### src/rtl/mdu_pkg.sv
// Shared definitions for the RV32M multiply/divide unit: op codes, FSM states and latencies.
package mdu_pkg;
    localparam int DATA_W    = 32;
    localparam int DIV_STEPS = 32;
    localparam int MUL_LAT   = 2;
    localparam int CNT_W     = $clog2(DIV_STEPS);

    localparam logic [4:0] ALU_MUL    = 5'b01000;
    localparam logic [4:0] ALU_MULH   = 5'b01001;
    localparam logic [4:0] ALU_MULHU  = 5'b01010;
    localparam logic [4:0] ALU_MULHSU = 5'b01011;
    localparam logic [4:0] ALU_DIV    = 5'b01100;
    localparam logic [4:0] ALU_DIVU   = 5'b01101;
    localparam logic [4:0] ALU_REM    = 5'b01110;
    localparam logic [4:0] ALU_REMU   = 5'b01111;

    typedef enum logic [1:0] {
        ST_IDLE,
        ST_MUL,
        ST_DIV,
        ST_DONE
    } mdu_state_e;

    function automatic logic is_m_op(input logic [4:0] code);
        return (code >= ALU_MUL) && (code <= ALU_REMU);
    endfunction

    function automatic logic is_div_op(input logic [4:0] code);
        return (code >= ALU_DIV) && (code <= ALU_REMU);
    endfunction
endpackage

### src/rtl/mdu_div_core.sv
// Unsigned restoring divider: one quotient bit per step, operands are magnitudes.
module mdu_div_core
    import mdu_pkg::*;
(
    input  logic              clk,
    input  logic              reset,
    input  logic              load,
    input  logic              step,
    input  logic [DATA_W-1:0] dividend,
    input  logic [DATA_W-1:0] divisor,
    output logic              last,
    output logic [DATA_W-1:0] quo_next,
    output logic [DATA_W-1:0] rem_next
);
    logic [DATA_W-1:0] quo;
    logic [DATA_W-1:0] rem;
    logic [DATA_W-1:0] dsr;
    logic [CNT_W-1:0]  cnt;
    logic [DATA_W:0]   rem_shift;
    logic [DATA_W:0]   diff;

    // quo doubles as the dividend shift register; its MSB feeds the partial remainder
    always_comb begin
        rem_shift = {rem, quo[DATA_W-1]};
        diff      = rem_shift - {1'b0, dsr};
        if (diff[DATA_W]) begin
            rem_next = rem_shift[DATA_W-1:0];
            quo_next = {quo[DATA_W-2:0], 1'b0};
        end else begin
            rem_next = diff[DATA_W-1:0];
            quo_next = {quo[DATA_W-2:0], 1'b1};
        end
    end

    assign last = step && (cnt == CNT_W'(DIV_STEPS - 1));

    always_ff @(posedge clk or posedge reset) begin
        if (reset) begin
            quo <= '0;
            rem <= '0;
            dsr <= '0;
            cnt <= '0;
        end else if (load) begin
            quo <= dividend;
            rem <= '0;
            dsr <= divisor;
            cnt <= '0;
        end else if (step) begin
            quo <= quo_next;
            rem <= rem_next;
            cnt <= cnt + CNT_W'(1);
        end else begin
            cnt <= '0;
        end
    end
endmodule

### src/rtl/mdu_sequencer.sv
// EX-stage RV32M sequencer: 2-stage multiply, 32-step restoring divide, pipeline stall and flush.
module mdu_sequencer
    import mdu_pkg::*;
(
    input  logic              clk,
    input  logic              reset,
    input  logic              start,
    input  logic [4:0]        alu_control,
    input  logic [DATA_W-1:0] data1,
    input  logic [DATA_W-1:0] data2,
    input  logic              flush,
    output logic [DATA_W-1:0] result,
    output logic              result_valid,
    output logic              stall,
    output logic              busy
);
    mdu_state_e state, state_next;

    logic [1:0]                op_q;
    logic [DATA_W-1:0]         a_q, b_q;
    logic signed [DATA_W:0]    a_p0, b_p0;
    logic signed [2*DATA_W-1:0] prod_p0;
    logic                      mul_cnt, mul_done;
    logic                      neg_q, neg_r, rv_q;
    logic                      accept, div_load, div_step, div_last;
    logic                      in_is_div, in_signed, in_div0, in_ovf;
    logic [DATA_W-1:0]         a_mag, b_mag, div_quo, div_rem, special_res, result_d;

    function automatic logic [DATA_W-1:0] cond_neg(input logic [DATA_W-1:0] v, input logic neg);
        return neg ? (~v + DATA_W'(1)) : v;
    endfunction

    function automatic logic signed [DATA_W:0] ext33(input logic [DATA_W-1:0] v, input logic sgn);
        return {sgn & v[DATA_W-1], v};
    endfunction

    assign in_is_div = is_div_op(alu_control);
    assign in_signed = ~alu_control[0];
    assign in_div0   = (data2 == '0);
    assign in_ovf    = in_signed && (data1 == 32'h8000_0000) && (data2 == '1);
    assign a_mag     = cond_neg(data1, in_signed & data1[DATA_W-1]);
    assign b_mag     = cond_neg(data2, in_signed & data2[DATA_W-1]);

    always_comb begin
        if (alu_control[1]) special_res = in_div0 ? data1 : '0;
        else                special_res = in_div0 ? '1 : 32'h8000_0000;
    end

    assign prod_p0  = 64'(a_p0) * 64'(b_p0);
    assign mul_done = (mul_cnt == 1'(MUL_LAT - 1));

    mdu_div_core u_div (
        .clk      (clk),
        .reset    (reset),
        .load     (div_load),
        .step     (div_step),
        .dividend (a_mag),
        .divisor  (b_mag),
        .last     (div_last),
        .quo_next (div_quo),
        .rem_next (div_rem)
    );

    always_comb begin
        state_next = state;
        accept     = 1'b0;
        div_load   = 1'b0;
        div_step   = 1'b0;
        stall      = 1'b0;
        result_d   = result;
        unique case (state)
            ST_IDLE: begin
                if (start && is_m_op(alu_control) && !flush && !reset) begin
                    accept = 1'b1;
                    stall  = 1'b1;
                    if (!in_is_div) begin
                        state_next = ST_MUL;
                    end else if (in_div0 || in_ovf) begin
                        state_next = ST_DONE;
                        result_d   = special_res;
                    end else begin
                        state_next = ST_DIV;
                        div_load   = 1'b1;
                    end
                end
            end
            ST_MUL: begin
                stall = 1'b1;
                if (flush) begin
                    state_next = ST_IDLE;
                end else if (mul_done) begin
                    state_next = ST_DONE;
                    result_d   = (op_q == 2'b00) ? prod_p0[DATA_W-1:0] : prod_p0[2*DATA_W-1:DATA_W];
                end
            end
            ST_DIV: begin
                stall    = 1'b1;
                div_step = !flush;
                if (flush) begin
                    state_next = ST_IDLE;
                end else if (div_last) begin
                    state_next = ST_DONE;
                    result_d   = op_q[1] ? cond_neg(div_rem, neg_r) : cond_neg(div_quo, neg_q);
                end
            end
            ST_DONE: state_next = ST_IDLE;
            default: state_next = ST_IDLE;
        endcase
    end

    always_ff @(posedge clk or posedge reset) begin
        if (reset) state <= ST_IDLE;
        else       state <= state_next;
    end

    always_ff @(posedge clk or posedge reset) begin
        if (reset) begin
            op_q    <= '0;
            a_q     <= '0;
            b_q     <= '0;
            neg_q   <= 1'b0;
            neg_r   <= 1'b0;
            a_p0    <= '0;
            b_p0    <= '0;
            mul_cnt <= 1'b0;
            result  <= '0;
            rv_q    <= 1'b0;
        end else begin
            if (accept) begin
                op_q  <= alu_control[1:0];
                a_q   <= data1;
                b_q   <= data2;
                neg_q <= in_signed & (data1[DATA_W-1] ^ data2[DATA_W-1]);
                neg_r <= in_signed & data1[DATA_W-1];
            end
            // multiply stage 1: sign/zero-extended operands; stage 2 lands in result
            if (state == ST_MUL && mul_cnt == 1'b0) begin
                a_p0 <= ext33(a_q, op_q != 2'b10);
                b_p0 <= ext33(b_q, !op_q[1]);
            end
            mul_cnt <= (state == ST_MUL) && !mul_done && !flush;
            result  <= result_d;
            rv_q    <= (state_next == ST_DONE);
        end
    end

    // a flush arriving in DONE still has to swallow the completion pulse
    assign result_valid = rv_q & ~flush;
    assign busy         = (state != ST_IDLE);
endmodule

### config.mk
export PLATFORM = ihp-sg13g2
export DESIGN_NAME = mdu_sequencer
export DESIGN_NICKNAME = d
export VERILOG_FILES = /design/src/rtl/mdu_pkg.sv /design/src/rtl/mdu_div_core.sv /design/src/rtl/mdu_sequencer.sv
export SDC_FILE = /design/constraint.sdc
export NUM_CORES = 2
export LEC_CHECK = 0
export ABC_AREA = 1
export BUFFER_PORTS_ARGS = -buffer_cell sg13g2_buf_2
export CELL_PAD_IN_SITES_DETAIL_PLACEMENT = 1
export CELL_PAD_IN_SITES_GLOBAL_PLACEMENT = 1
export CORE_AREA = 18 18 474 477
export DETAILED_ROUTE_END_ITERATION = 10
export DIE_AREA = 0 0 492 495
export PLACE_DENSITY_LB_ADDON = 0.12
export SLEW_MARGIN = 20
export SYNTH_ARGS = -nofsm -noshare
export SYNTH_HDL_FRONTEND = slang
export SYNTH_SLANG_ARGS = --single-unit
export TNS_END_PERCENT = 5
### constraint.sdc
create_clock -name clk -period 12.34 [get_ports clk]
set_input_delay 2.468 -clock clk [delete_from_list [all_inputs] [get_ports clk]]
set_output_delay 2.468 -clock clk [all_outputs]
set_load 0.01 [all_outputs]
### ihp-sg13g2_excerpts/config.mk
# From ihp-sg13g2/config.mk (excerpt)
# A value set with ?= is a default, which the design's own settings replace.
export DONT_USE_CELLS += \
sg13g2_lgcp_1 \
sg13g2_sighold \
sg13g2_slgcp_1 \
sg13g2_dfrbp_2
export MIN_ROUTING_LAYER    ?= Metal2
export MAX_ROUTING_LAYER    ?= Metal5
### ihp-sg13g2_excerpts/tech.lef
# From ihp-sg13g2/lef/sg13g2_tech.lef (excerpt)
LAYER Metal2
  TYPE ROUTING ;
  DIRECTION VERTICAL ;
  PITCH 0.48 ;
  WIDTH 0.20 ;
END Metal2
LAYER Metal3
  TYPE ROUTING ;
  DIRECTION HORIZONTAL ;
  PITCH 0.42 ;
  WIDTH 0.20 ;
END Metal3
LAYER Metal4
  TYPE ROUTING ;
  DIRECTION VERTICAL ;
  PITCH 0.48 ;
  WIDTH 0.20 ;
END Metal4
LAYER Metal5
  TYPE ROUTING ;
  DIRECTION HORIZONTAL ;
  PITCH 0.42 ;
  WIDTH 0.20 ;
END Metal5
# From ihp-sg13g2/lef/sg13g2_stdcell.lef (excerpt)
SITE CoreSite
  CLASS CORE ;
  SIZE 0.48 BY 3.78 ;
END CoreSite
### ihp-sg13g2_excerpts/setRC.tcl
# From ihp-sg13g2/setRC.tcl (excerpt)
# Resistance in kohm and capacitance in pF, per um of wire. Final timing uses extracted values instead.
set_layer_rc -layer Metal2 -resistance 2.53519E-03 -capacitance 1.69121E-04
set_layer_rc -layer Metal3 -resistance 1.54329E-03 -capacitance 1.82832E-04
set_layer_rc -layer Metal4 -resistance 6.31424E-04 -capacitance 1.66454E-04
set_layer_rc -layer Metal5 -resistance 6.84051E-04 -capacitance 8.57431E-05
set_wire_rc -signal -resistance 2.07259E-03 -capacitance 1.73072E-04
set_wire_rc -clock -resistance 2.48603E-03 -capacitance 1.44812E-04
### ihp-sg13g2_excerpts/cells.lib
/* Excerpt of the cell library that the flow read, with its values unchanged. It holds, for a
   selection of cell families, the type with the most instances after synthesis. Some cells of the
   worst setup path after layout are included. Some of that path's arcs have their delay table, with
   only the index points near the path's slews and loads. Where several tables fit an arc's edges,
   the slowest sets its delay; tables that set no delay on this path are left out. The other tables
   are samples, cut to their first index points. Everything else is left out. */
/* ihp-sg13g2/lib/sg13g2_stdcell_typ_1p20V_25C.lib */
library (sg13g2_stdcell_typ_1p20V_25C) {
  delay_model : table_lookup;
  capacitive_load_unit (1,pf);
  leakage_power_unit : "1pW";
  time_unit : "1ns";
  voltage_unit : "1V";
  nom_temperature : 25;
  nom_voltage : 1.2;
  operating_conditions (sg13g2_stdcell_typ_1p20V_25C) {
    process : 1;
    temperature : 25;
    voltage : 1.2;
  }
  power_lut_template (POWER_7x7ds1) {
    variable_1 : input_transition_time;
    variable_2 : total_output_net_capacitance;
  }
  lu_table_template (TIMING_DELAY_7x7ds1) {
    variable_1 : input_net_transition;
    variable_2 : total_output_net_capacitance;
  }
  cell (sg13g2_buf_1) {
    area : 7.2576;
    pin (X) {
      direction : "output";
      function : "A";
      timing () {
        related_pin : "A";
        timing_sense : positive_unate;
        timing_type : combinational;
        cell_rise (TIMING_DELAY_7x7ds1) {
          index_1 ("0.0966, 0.174, 0.3294, 0.6408");
          index_2 ("0.001, 0.0234, 0.039, 0.0648, 0.108");
          values ( \
            "0.0829743, 0.149228, 0.192875, 0.26469, 0.385024", \
            "0.103788, 0.170779, 0.214343, 0.286279, 0.406452", \
            "0.132908, 0.202704, 0.246186, 0.317797, 0.437829", \
            "0.172056, 0.249008, 0.292117, 0.363637, 0.483223" \
          );
        }
      }
    }
    pin (A) {
      direction : "input";
      capacitance : 0.00226339;
      rise_capacitance : 0.00229273;
      fall_capacitance : 0.00223405;
    }
  }
  cell (sg13g2_inv_1) {
    area : 5.4432;
    cell_leakage_power : 63.0032;
    pin (Y) {
      direction : "output";
      function : "!(A)";
      timing () {
        related_pin : "A";
        timing_sense : negative_unate;
        timing_type : combinational;
        cell_fall (TIMING_DELAY_7x7ds1) {
          index_1 ("0.0186, 0.0966");
          index_2 ("0.001, 0.0234, 0.039");
          values ( \
            "0.0198838, 0.0721482, 0.106608", \
            "0.0396842, 0.11785, 0.155482" \
          );
        }
      }
    }
    pin (A) {
      direction : "input";
      capacitance : 0.00286745;
      rise_capacitance : 0.0029192;
      fall_capacitance : 0.00281571;
    }
  }
  cell (sg13g2_nand2_1) {
    area : 7.2576;
    cell_leakage_power : 81.2456;
    pin (Y) {
      direction : "output";
      function : "!(A*B)";
      timing () {
        related_pin : "B";
        timing_sense : negative_unate;
        timing_type : combinational;
        cell_rise (TIMING_DELAY_7x7ds1) {
          index_1 ("0.0966, 0.174");
          index_2 ("0.001, 0.0234");
          values ( \
            "0.0522366, 0.133473", \
            "0.0659379, 0.1681" \
          );
        }
      }
      internal_power () {
        related_pin : "B";
        rise_power (POWER_7x7ds1) {
          index_1 ("0.0186, 0.0966");
          index_2 ("0.001, 0.0234, 0.039");
          values ( \
            "0.00191815, 0.00206323, 0.00203896", \
            "0.00176814, 0.00192937, 0.00193448" \
          );
        }
      }
    }
    pin (A) {
      direction : "input";
      capacitance : 0.00288593;
      rise_capacitance : 0.00292764;
      fall_capacitance : 0.00284422;
    }
    pin (B) {
      direction : "input";
      capacitance : 0.00297812;
      rise_capacitance : 0.00309603;
      fall_capacitance : 0.0028602;
    }
  }
  cell (sg13g2_nor2_1) {
    area : 7.2576;
    pin (Y) {
      direction : "output";
      function : "!(A+B)";
      timing () {
        related_pin : "B";
        timing_sense : negative_unate;
        timing_type : combinational;
        cell_rise (TIMING_DELAY_7x7ds1) {
          index_1 ("0.0186, 0.0966");
          index_2 ("0.001, 0.0234, 0.039");
          values ( \
            "0.0354437, 0.167884, 0.257977", \
            "0.0583183, 0.203188, 0.293381" \
          );
        }
        cell_fall (TIMING_DELAY_7x7ds1) {
          index_1 ("0.0186, 0.0966, 0.174");
          index_2 ("0.001, 0.0234");
          values ( \
            "0.0219387, 0.0737406", \
            "0.0431965, 0.119781", \
            "0.0545436, 0.154157" \
          );
        }
      }
    }
    pin (A) {
      direction : "input";
      capacitance : 0.00304068;
      rise_capacitance : 0.00301218;
      fall_capacitance : 0.00306918;
    }
    pin (B) {
      direction : "input";
      capacitance : 0.00291906;
      rise_capacitance : 0.00299277;
      fall_capacitance : 0.00284534;
    }
  }
  cell (sg13g2_o21ai_1) {
    area : 9.072;
    pin (Y) {
      direction : "output";
      function : "!((A1+A2)*B1)";
      timing () {
        related_pin : "B1";
        timing_sense : negative_unate;
        timing_type : combinational;
        when : "(!A1 * A2)";
        cell_rise (TIMING_DELAY_7x7ds1) {
          index_1 ("0.0186, 0.0966, 0.174");
          index_2 ("0.001, 0.0234");
          values ( \
            "0.0262113, 0.103863", \
            "0.049992, 0.147256", \
            "0.0625123, 0.18345" \
          );
        }
      }
    }
    pin (A1) {
      direction : "input";
      capacitance : 0.00337155;
      rise_capacitance : 0.00346418;
      fall_capacitance : 0.00327892;
    }
    pin (A2) {
      direction : "input";
      capacitance : 0.0033406;
      rise_capacitance : 0.00352754;
      fall_capacitance : 0.00315366;
    }
    pin (B1) {
      direction : "input";
      capacitance : 0.00320963;
      rise_capacitance : 0.00329962;
      fall_capacitance : 0.00311964;
    }
  }
  cell (sg13g2_xor2_1) {
    area : 14.5152;
    cell_leakage_power : 184.817;
    pin (X) {
      direction : "output";
      function : "(A^B)";
      internal_power () {
        related_pin : "B";
        rise_power (POWER_7x7ds1) {
          index_1 ("0.0186, 0.0966");
          index_2 ("0.001, 0.0234, 0.039");
          values ( \
            "0.00742155, 0.00698425, 0.00675817", \
            "0.00669373, 0.00663575, 0.00648968" \
          );
        }
      }
    }
    pin (A) {
      direction : "input";
      capacitance : 0.00574527;
      rise_capacitance : 0.00581365;
      fall_capacitance : 0.00567688;
    }
    pin (B) {
      direction : "input";
      capacitance : 0.00513561;
      rise_capacitance : 0.00521677;
      fall_capacitance : 0.00505445;
    }
  }
}
* Word-level counts from Yosys, hierarchy flattened
Cells that the tools add are included.
** Word-level totals
- Bits in registers :: 271
- Latch bits :: 0
- Bits in writable memories :: 0
- Bits in read-only memories :: 0
- Input bits :: 73
- Logic and storage cells :: 119
- Memories :: 0
** Cells by class
- Add/sub/neg operators :: 6
- Multipliers :: 1
- Div/mod/pow operators :: 0
- Order comparisons :: 3
- Equal/unequal tests :: 15
- Shift-type cells :: 0
- Multiplexer cells :: 41
- Bitwise gates (word level) :: 14
- Reduce and logical (&&, ||, !) cells :: 24
** Operators by type and width (number)
- 2-to-1 mux 32 bit :: 20
- adder 32 x 1 -> 32 bit (second input constant) :: 4
- inverter 32 bit :: 4
- case mux 32 bit (3 select lines) :: 1
- equality test 32 bit (second input constant) :: 2
- multiplier 33 x 33 -> 64 bit :: 1
- subtractor 33 x 32 -> 33 bit :: 1
- zero test 32 bit :: 1
- 2-to-1 mux 31 bit :: 1
- != test 2 bit (second input constant) :: 8
- 2-to-1 mux 2 bit :: 6
- logical AND 1 bit :: 11
- >= comparator 5 x 4 -> 1 bit (second input constant) :: 2
- 2-to-1 mux 5 bit :: 2
- 2-to-1 mux 1 bit :: 9
- case mux 2 bit (4 select lines) :: 1
- AND reduction 8 bit :: 1
- bitwise AND 1 bit :: 6
- equality test 2 bit (second input constant) :: 3
- adder 5 x 1 -> 5 bit (second input constant) :: 1
- equality test 5 bit (second input constant) :: 1
- <= comparator 5 x 4 -> 1 bit (second input constant) :: 1
- zero test 1 bit :: 4
- zero test 2 bit :: 2
- other kinds (8) :: 11

* Longest topological paths before layout
- Word-level depth :: 9
- Depth in mapped cells :: 78

* Modules after synthesis
Synthesis repeated with hierarchy kept, for this count alone.
** Unflattened totals
- Cells, all modules :: 10103
- Area total of the unflattened synthesis :: 109776.4 um^2
** By module, submodules not included
- mdu_sequencer :: instances 1, cells an instance 9287, area each 98729.0 um^2, seq. area each 8328.1 um^2
- mdu_div_core :: instances 1, cells an instance 816, area each 11047.5 um^2, seq. area each 4947.9 um^2

* Least setup slack after synthesis
OpenSTA, ideal clock, no wires.
- Path type :: input -> output
- Start :: in reset
- End :: out stall
- Arrival time :: 7.545 ns
- Slack :: 2.327 ns
- Stages :: 8
- Cell sequence :: inv_1 -> and3_1 -> and2_1 -> nand2_1 -> buf_1 -> buf_1 -> buf_1 -> nand2_1
** On the way
- Word-level cells in the longest chain between the ends :: 4
** RTL lines
- start: declaration :: RTL line mdu_sequencer.sv:6 : input logic reset,
- zero test 1 bit (no line)
- logical AND 1 bit :: RTL line mdu_sequencer.sv:73 : if (start && is_m_op(alu_control) && !flush && !reset) begin
- 2-to-1 mux 1 bit :: RTL line mdu_sequencer.sv:73
- case mux 1 bit (2 select lines) :: RTL line mdu_sequencer.sv:71 : unique case (state)
- end: declaration :: RTL line mdu_sequencer.sv:14 : output logic stall,
Every way passes these cells.

* Final worst setup path
- Start :: in data2[0]
- End :: reg u_div.rem[19]
** On the way
- Word-level cells in the longest chain between the ends :: 8
- Elaborated cells between the ends (all ways) :: 10
** RTL lines
- start: declaration :: RTL line mdu_sequencer.sv:10 : input logic [DATA_W-1:0] data2,
- equality test 32 bit :: RTL line mdu_sequencer.sv:40 : assign in_ovf = in_signed && (data1 == 32'h8000_0000) && (data2 == '1);
- logical AND 1 bit :: RTL line mdu_sequencer.sv:40
- logical OR 1 bit * :: RTL line mdu_sequencer.sv:78 : end else if (in_div0 || in_ovf) begin
- 2-to-1 mux 1 bit * :: RTL line mdu_sequencer.sv:78
- 2-to-1 mux 1 bit * :: RTL line mdu_sequencer.sv:76 : if (!in_is_div) begin
- 2-to-1 mux 1 bit * :: RTL line mdu_sequencer.sv:73
- 2-to-1 mux 1 bit * :: RTL line mdu_sequencer.sv:71
- 2-to-1 mux 32 bit / nonzero test 2 bit (equally long branches)
- end signal: assignment :: RTL line mdu_div_core.sv:50 : rem <= rem_next;
- end: declaration :: RTL line mdu_div_core.sv:16 : logic [DATA_W-1:0] rem;
Mark *: on every way between the ends. The rest lies on a longest branch, timed or not.
A chain may end at the register's enable or synchronous reset.

* The excerpt's cells in the synthesized netlist
** Instances and area
- nand2_1 :: number 1919, area of all instances 13927.3 um^2
- xor2_1 :: number 1219, area of all instances 17694.0 um^2
- inv_1 :: number 1017, area of all instances 5535.7 um^2
- nor2_1 :: number 808, area of all instances 5864.1 um^2
- o21ai_1 :: number 511, area of all instances 4635.8 um^2
- buf_1 :: number 228, area of all instances 1654.7 um^2
- types not in the excerpt (32) :: number 4475, area of all instances 64295.8 um^2
- total :: number 10177, area of all instances 113607.6 um^2

* Slew, load and delay along the final worst setup path
With extracted wires. A load is pins plus wire; the timer also models wire resistance, so a delay can differ from the table's value at that load.
** Start of the path
- Path type :: input -> register
- Arrival at the input port :: 2.4680 ns
** Arc by arc
- buf_2 :: timing arc A -> X, transitions fall -> fall, input wire delay 0.0000 ns, input slew 0.0001 ns, fanout 3, output load 0.0104 pF, cell delay 0.0650 ns
- inv_1 :: timing arc A -> Y, transitions fall -> rise, input wire delay 0.0001 ns, input slew 0.0278 ns, fanout 4, output load 0.0309 pF, cell delay 0.1107 ns
- nand3_1 :: timing arc A -> Y, transitions rise -> fall, input wire delay 0.0001 ns, input slew 0.1298 ns, fanout 2, output load 0.0080 pF, cell delay 0.1252 ns
- nand2b_1 :: timing arc A_N -> Y, transitions fall -> fall, input wire delay 0.0001 ns, input slew 0.1020 ns, fanout 3, output load 0.0131 pF, cell delay 0.1485 ns
- nor3_1 :: timing arc C -> Y, transitions fall -> rise, input wire delay 0.0002 ns, input slew 0.0917 ns, fanout 3, output load 0.0134 pF, cell delay 0.1922 ns
- nand3_1 :: timing arc A -> Y, transitions rise -> fall, input wire delay 0.0001 ns, input slew 0.2027 ns, fanout 2, output load 0.0078 pF, cell delay 0.1423 ns
- nand2b_1 :: timing arc A_N -> Y, transitions fall -> fall, input wire delay 0.0001 ns, input slew 0.1119 ns, fanout 2, output load 0.0078 pF, cell delay 0.1283 ns
- nor2_1 :: timing arc B -> Y, transitions fall -> rise, input wire delay 0.0001 ns, input slew 0.0615 ns, fanout 2, output load 0.0077 pF, cell delay 0.0895 ns
- inv_1 :: timing arc A -> Y, transitions rise -> fall, input wire delay 0.0001 ns, input slew 0.0847 ns, fanout 2, output load 0.0081 pF, cell delay 0.0603 ns
- nor3_1 :: timing arc C -> Y, transitions fall -> rise, input wire delay 0.0001 ns, input slew 0.0423 ns, fanout 2, output load 0.0082 pF, cell delay 0.1271 ns
- nand2_1 :: timing arc A -> Y, transitions rise -> fall, input wire delay 0.0001 ns, input slew 0.1371 ns, fanout 2, output load 0.0092 pF, cell delay 0.1052 ns
- nor2_1 :: timing arc B -> Y, transitions fall -> rise, input wire delay 0.0001 ns, input slew 0.0807 ns, fanout 2, output load 0.0237 pF, cell delay 0.1974 ns
- [... 21 more ...]
- nand2_1 :: timing arc B -> Y, transitions fall -> rise, input wire delay 0.0005 ns, input slew 0.1365 ns, fanout 2, output load 0.0107 pF, cell delay 0.0990 ns
- nor2_1 :: timing arc B -> Y, transitions rise -> fall, input wire delay 0.0002 ns, input slew 0.0747 ns, fanout 2, output load 0.0091 pF, cell delay 0.0624 ns
- nand2_1 :: timing arc A -> Y, transitions fall -> rise, input wire delay 0.0001 ns, input slew 0.0573 ns, fanout 2, output load 0.0079 pF, cell delay 0.0561 ns
- inv_1 :: timing arc A -> Y, transitions rise -> fall, input wire delay 0.0001 ns, input slew 0.0512 ns, fanout 6, output load 0.0238 pF, cell delay 0.0920 ns
- nor2_1 :: timing arc B -> Y, transitions fall -> rise, input wire delay 0.0002 ns, input slew 0.0809 ns, fanout 5, output load 0.0174 pF, cell delay 0.1578 ns
- buf_1 :: timing arc A -> X, transitions rise -> rise, input wire delay 0.0001 ns, input slew 0.1669 ns, fanout 8, output load 0.0579 pF, cell delay 0.2641 ns
- buf_1 :: timing arc A -> X, transitions rise -> rise, input wire delay 0.0017 ns, input slew 0.2403 ns, fanout 8, output load 0.0407 pF, cell delay 0.2318 ns
- buf_1 :: timing arc A -> X, transitions rise -> rise, input wire delay 0.0007 ns, input slew 0.1717 ns, fanout 6, output load 0.0230 pF, cell delay 0.1688 ns
- buf_1 :: timing arc A -> X, transitions rise -> rise, input wire delay 0.0002 ns, input slew 0.1012 ns, fanout 7, output load 0.0328 pF, cell delay 0.1766 ns
- buf_1 :: timing arc A -> X, transitions rise -> rise, input wire delay 0.0006 ns, input slew 0.1397 ns, fanout 8, output load 0.0366 pF, cell delay 0.1978 ns
- nand2_1 :: timing arc A -> Y, transitions rise -> fall, input wire delay 0.0004 ns, input slew 0.1546 ns, fanout 1, output load 0.0051 pF, cell delay 0.0861 ns
- o21ai_1 :: timing arc B1 -> Y, transitions fall -> rise, input wire delay 0.0000 ns, input slew 0.0624 ns, fanout 1, output load 0.0047 pF, cell delay 0.0542 ns
** At the end point
- Arrival time :: 7.7728 ns
- Required time :: 12.4616 ns
- Slack :: 4.6889 ns

==> run metrics <==
slew margin rel.=76.3%; count of cell types in the netlist=38; final wirelength=285 mm; CTS tree=done; maxcap violations=0; Top FF cell, synth=dfrbpq_1; hold endpoint=u_div.cnt[0]; Clock Path Buffers=3; WL Metal2=154 mm; initial core utilization=54.5%; setup_tns=0 ns; RSZ-0062 raised after global routing=false; Slew Limit Fails=0; Worst-Margin Slew=0.595 ns; Metal3 Resource Use GR=22.2%; Final Hold Vio Count=0; FF-to-FF End=result[29]; worst stage delay on the critical path=0.26 ns; Resized cells post-CTS=0; vias per cell=6.04; total gr overflow=0; Buffers on Ports=107; Final setup viols=0; drt first pass iters=5; GR peak layer=Metal2; Worst R2R Setup Slack=5.80 ns; max-fanout violation count=0; row cnt=121; DRT antenna net count=0; Total GRT Usage=14.8%; sequential fraction of the synthesis area=11.7%; hold path depth=1; maximum clock rate=131 MHz; cells after synthesis=10200; Area Overhead vs Synth=-1.87%; Non-Filler Instances=10300; Clk Latency, worst-skew pair=0.27 ns; share of cells above drive strength 1=5.58%; Yosys top cell area share=15.6%; Metal4 wire len=13.8 mm; DRT iter0 DRCs=3625; postcts setup bufs=0; DRC viols=0; most frequent cells in the layout=nand2_1 (1919), xor2_1 (1219), xnor2_1 (1040), inv_1 (1018), nor2_1 (808); Hold Path Class=flop to flop; Final min period=7.65 ns; Vias=62000; data required time at the worst endpoint=12.46 ns; Final Cycle Share=62.0%; Multi-input gate area=0.0856 mm2; Die Y=495 um; Routability Congestion=0.526; crit path max fanout=8; Ys Warns=1; number of synthesized register bits=271; cell mode on critical path=nor2_1; hold path start=u_div.cnt[0]; CP startpoint kind=input pin; clk root buf=buf_16; # IOs=108; tapcells inserted=0; register area=0.0133 mm2; clk slew on worst S/H paths=0.02 ns; Syn Std Cell Area=0.114 mm2; GR Util Metal4=0.612%; # placed instances=10200; Critical-path top delay cell=buf_1; Nets=10300; number of global-route vias before repair=62600; Inserted Clock Buffers=43; WL/cell=27.7 um; die span in x=492 um; path depth of the worst reg2reg path=55; DIE AREA=0.244 mm2; commonest non-fill, non-tap cell in the layout=nand2_1; H-tree level count=3; largest net degree at the start of global routing=9; first-pass GRT wire length=436 mm; dpl hpwl=248 mm; crit end category=flop; Yosys top cell by area=xor2_1; RR Startpoint=a_p0[4]; CP Class=input pin to flop; antenna violations before repair=3; hold buffer count at cts=0; Layout fillers=16600; number of diodes=0; Post-Syn Area per Cell=11.2 um2; total core area=0.208 mm2; critical path data arrival time=7.77 ns; Metal3 wire length=117 mm; Net Count, Synth=10300; status=finished clean; GR Util Metal2=37.8%; clock sinks=271; Synth area leaders=xor2_1 (16%), xnor2_1 (13%), nand2_1 (12%); Post-Route Skew=0.0133 ns
critical path: cells and delay by family:
family	cells	cell delay [ns]
compound gates	1	0.05
buf+inv	15	1.76
simple gates	29	3.51
worst max path at each step:
stage / start / to / slack (ns) / cells past startpoint
final: data2[0] / u_div.rem[19] / 4.69 / 45
after global placement: data2[0] / u_div.rem[16] / 4.80 / 45
after global routing: data2[0] / u_div.rem[19] / 4.13 / 45
after floorplan: reset / stall / 2.33 / 8
after CTS: data2[0] / u_div.rem[19] / 4.91 / 45
after detailed placement: data2[0] / u_div.rem[19] / 4.65 / 45
layer usage:
metal	part of all wire [%]	vias to the layer above
Metal4	4.9	22
Metal2	54	28600
Metal1	-	31900
Metal3	41	1575
Metal5	0.18	-
synthesized netlist by cell type, types with 283 or more instances:
library cell and n:
nand3_1 288, xnor2_1 1040, nand2b_1 321, a21o_1 304, nor2_1 808, a21oi_1 737
and2_1 308, nand2_1 1919, nand2_2 283, o21ai_1 511, inv_1 1017, xor2_1 1219
area by class of cell:
cell class	count	share of cell area [%]
timing repair buffer	603	4.10
sequential	271	11.9
multi-input combinational	8296	76.8
clock buffer	49	1.99
clock inverter	1	0.00488
inverter	1052	5.23
per-stage QoR:
stage	utilization (%)	hold WS, ns	setup WS, ns	cell area (um2)
after floorplan	-	0.246	2.33	114000
after global placement	52.4	0.256	4.80	109000
after detailed placement	52.4	0.264	4.65	109000
after CTS	53.5	0.269	4.91	111000
after global routing	53.5	0.280	4.13	111000
final	53.5	0.265	4.69	111000
sequential cells by signal, indices dropped and copies added (netlist names), 2 cells and up:
register	count
u_div.cnt	5
u_div.quo	32
u_div.rem	32
b_p0	33
u_div.dsr	32
a_p0	33
a_q	32
state	2
b_q	32
result	32
op_q	2
cell families (layout without fill, tap and decap cells):
group,count (synthesis),after routing,share of synthesized area (%)
buffers and inverters,1610,1705,13.0
flip-flops,271,271,11.7
AND/OR/NAND/NOR,4295,4295,30.7
multiplexers,67,67,1.07
XOR/XNOR,2259,2259,28.9
AO/OA/AOI/OAI,1675,1675,14.7
Power is not shown: default switching activity piles up to over one toggle a cycle in this logic, so the estimate is an artifact.
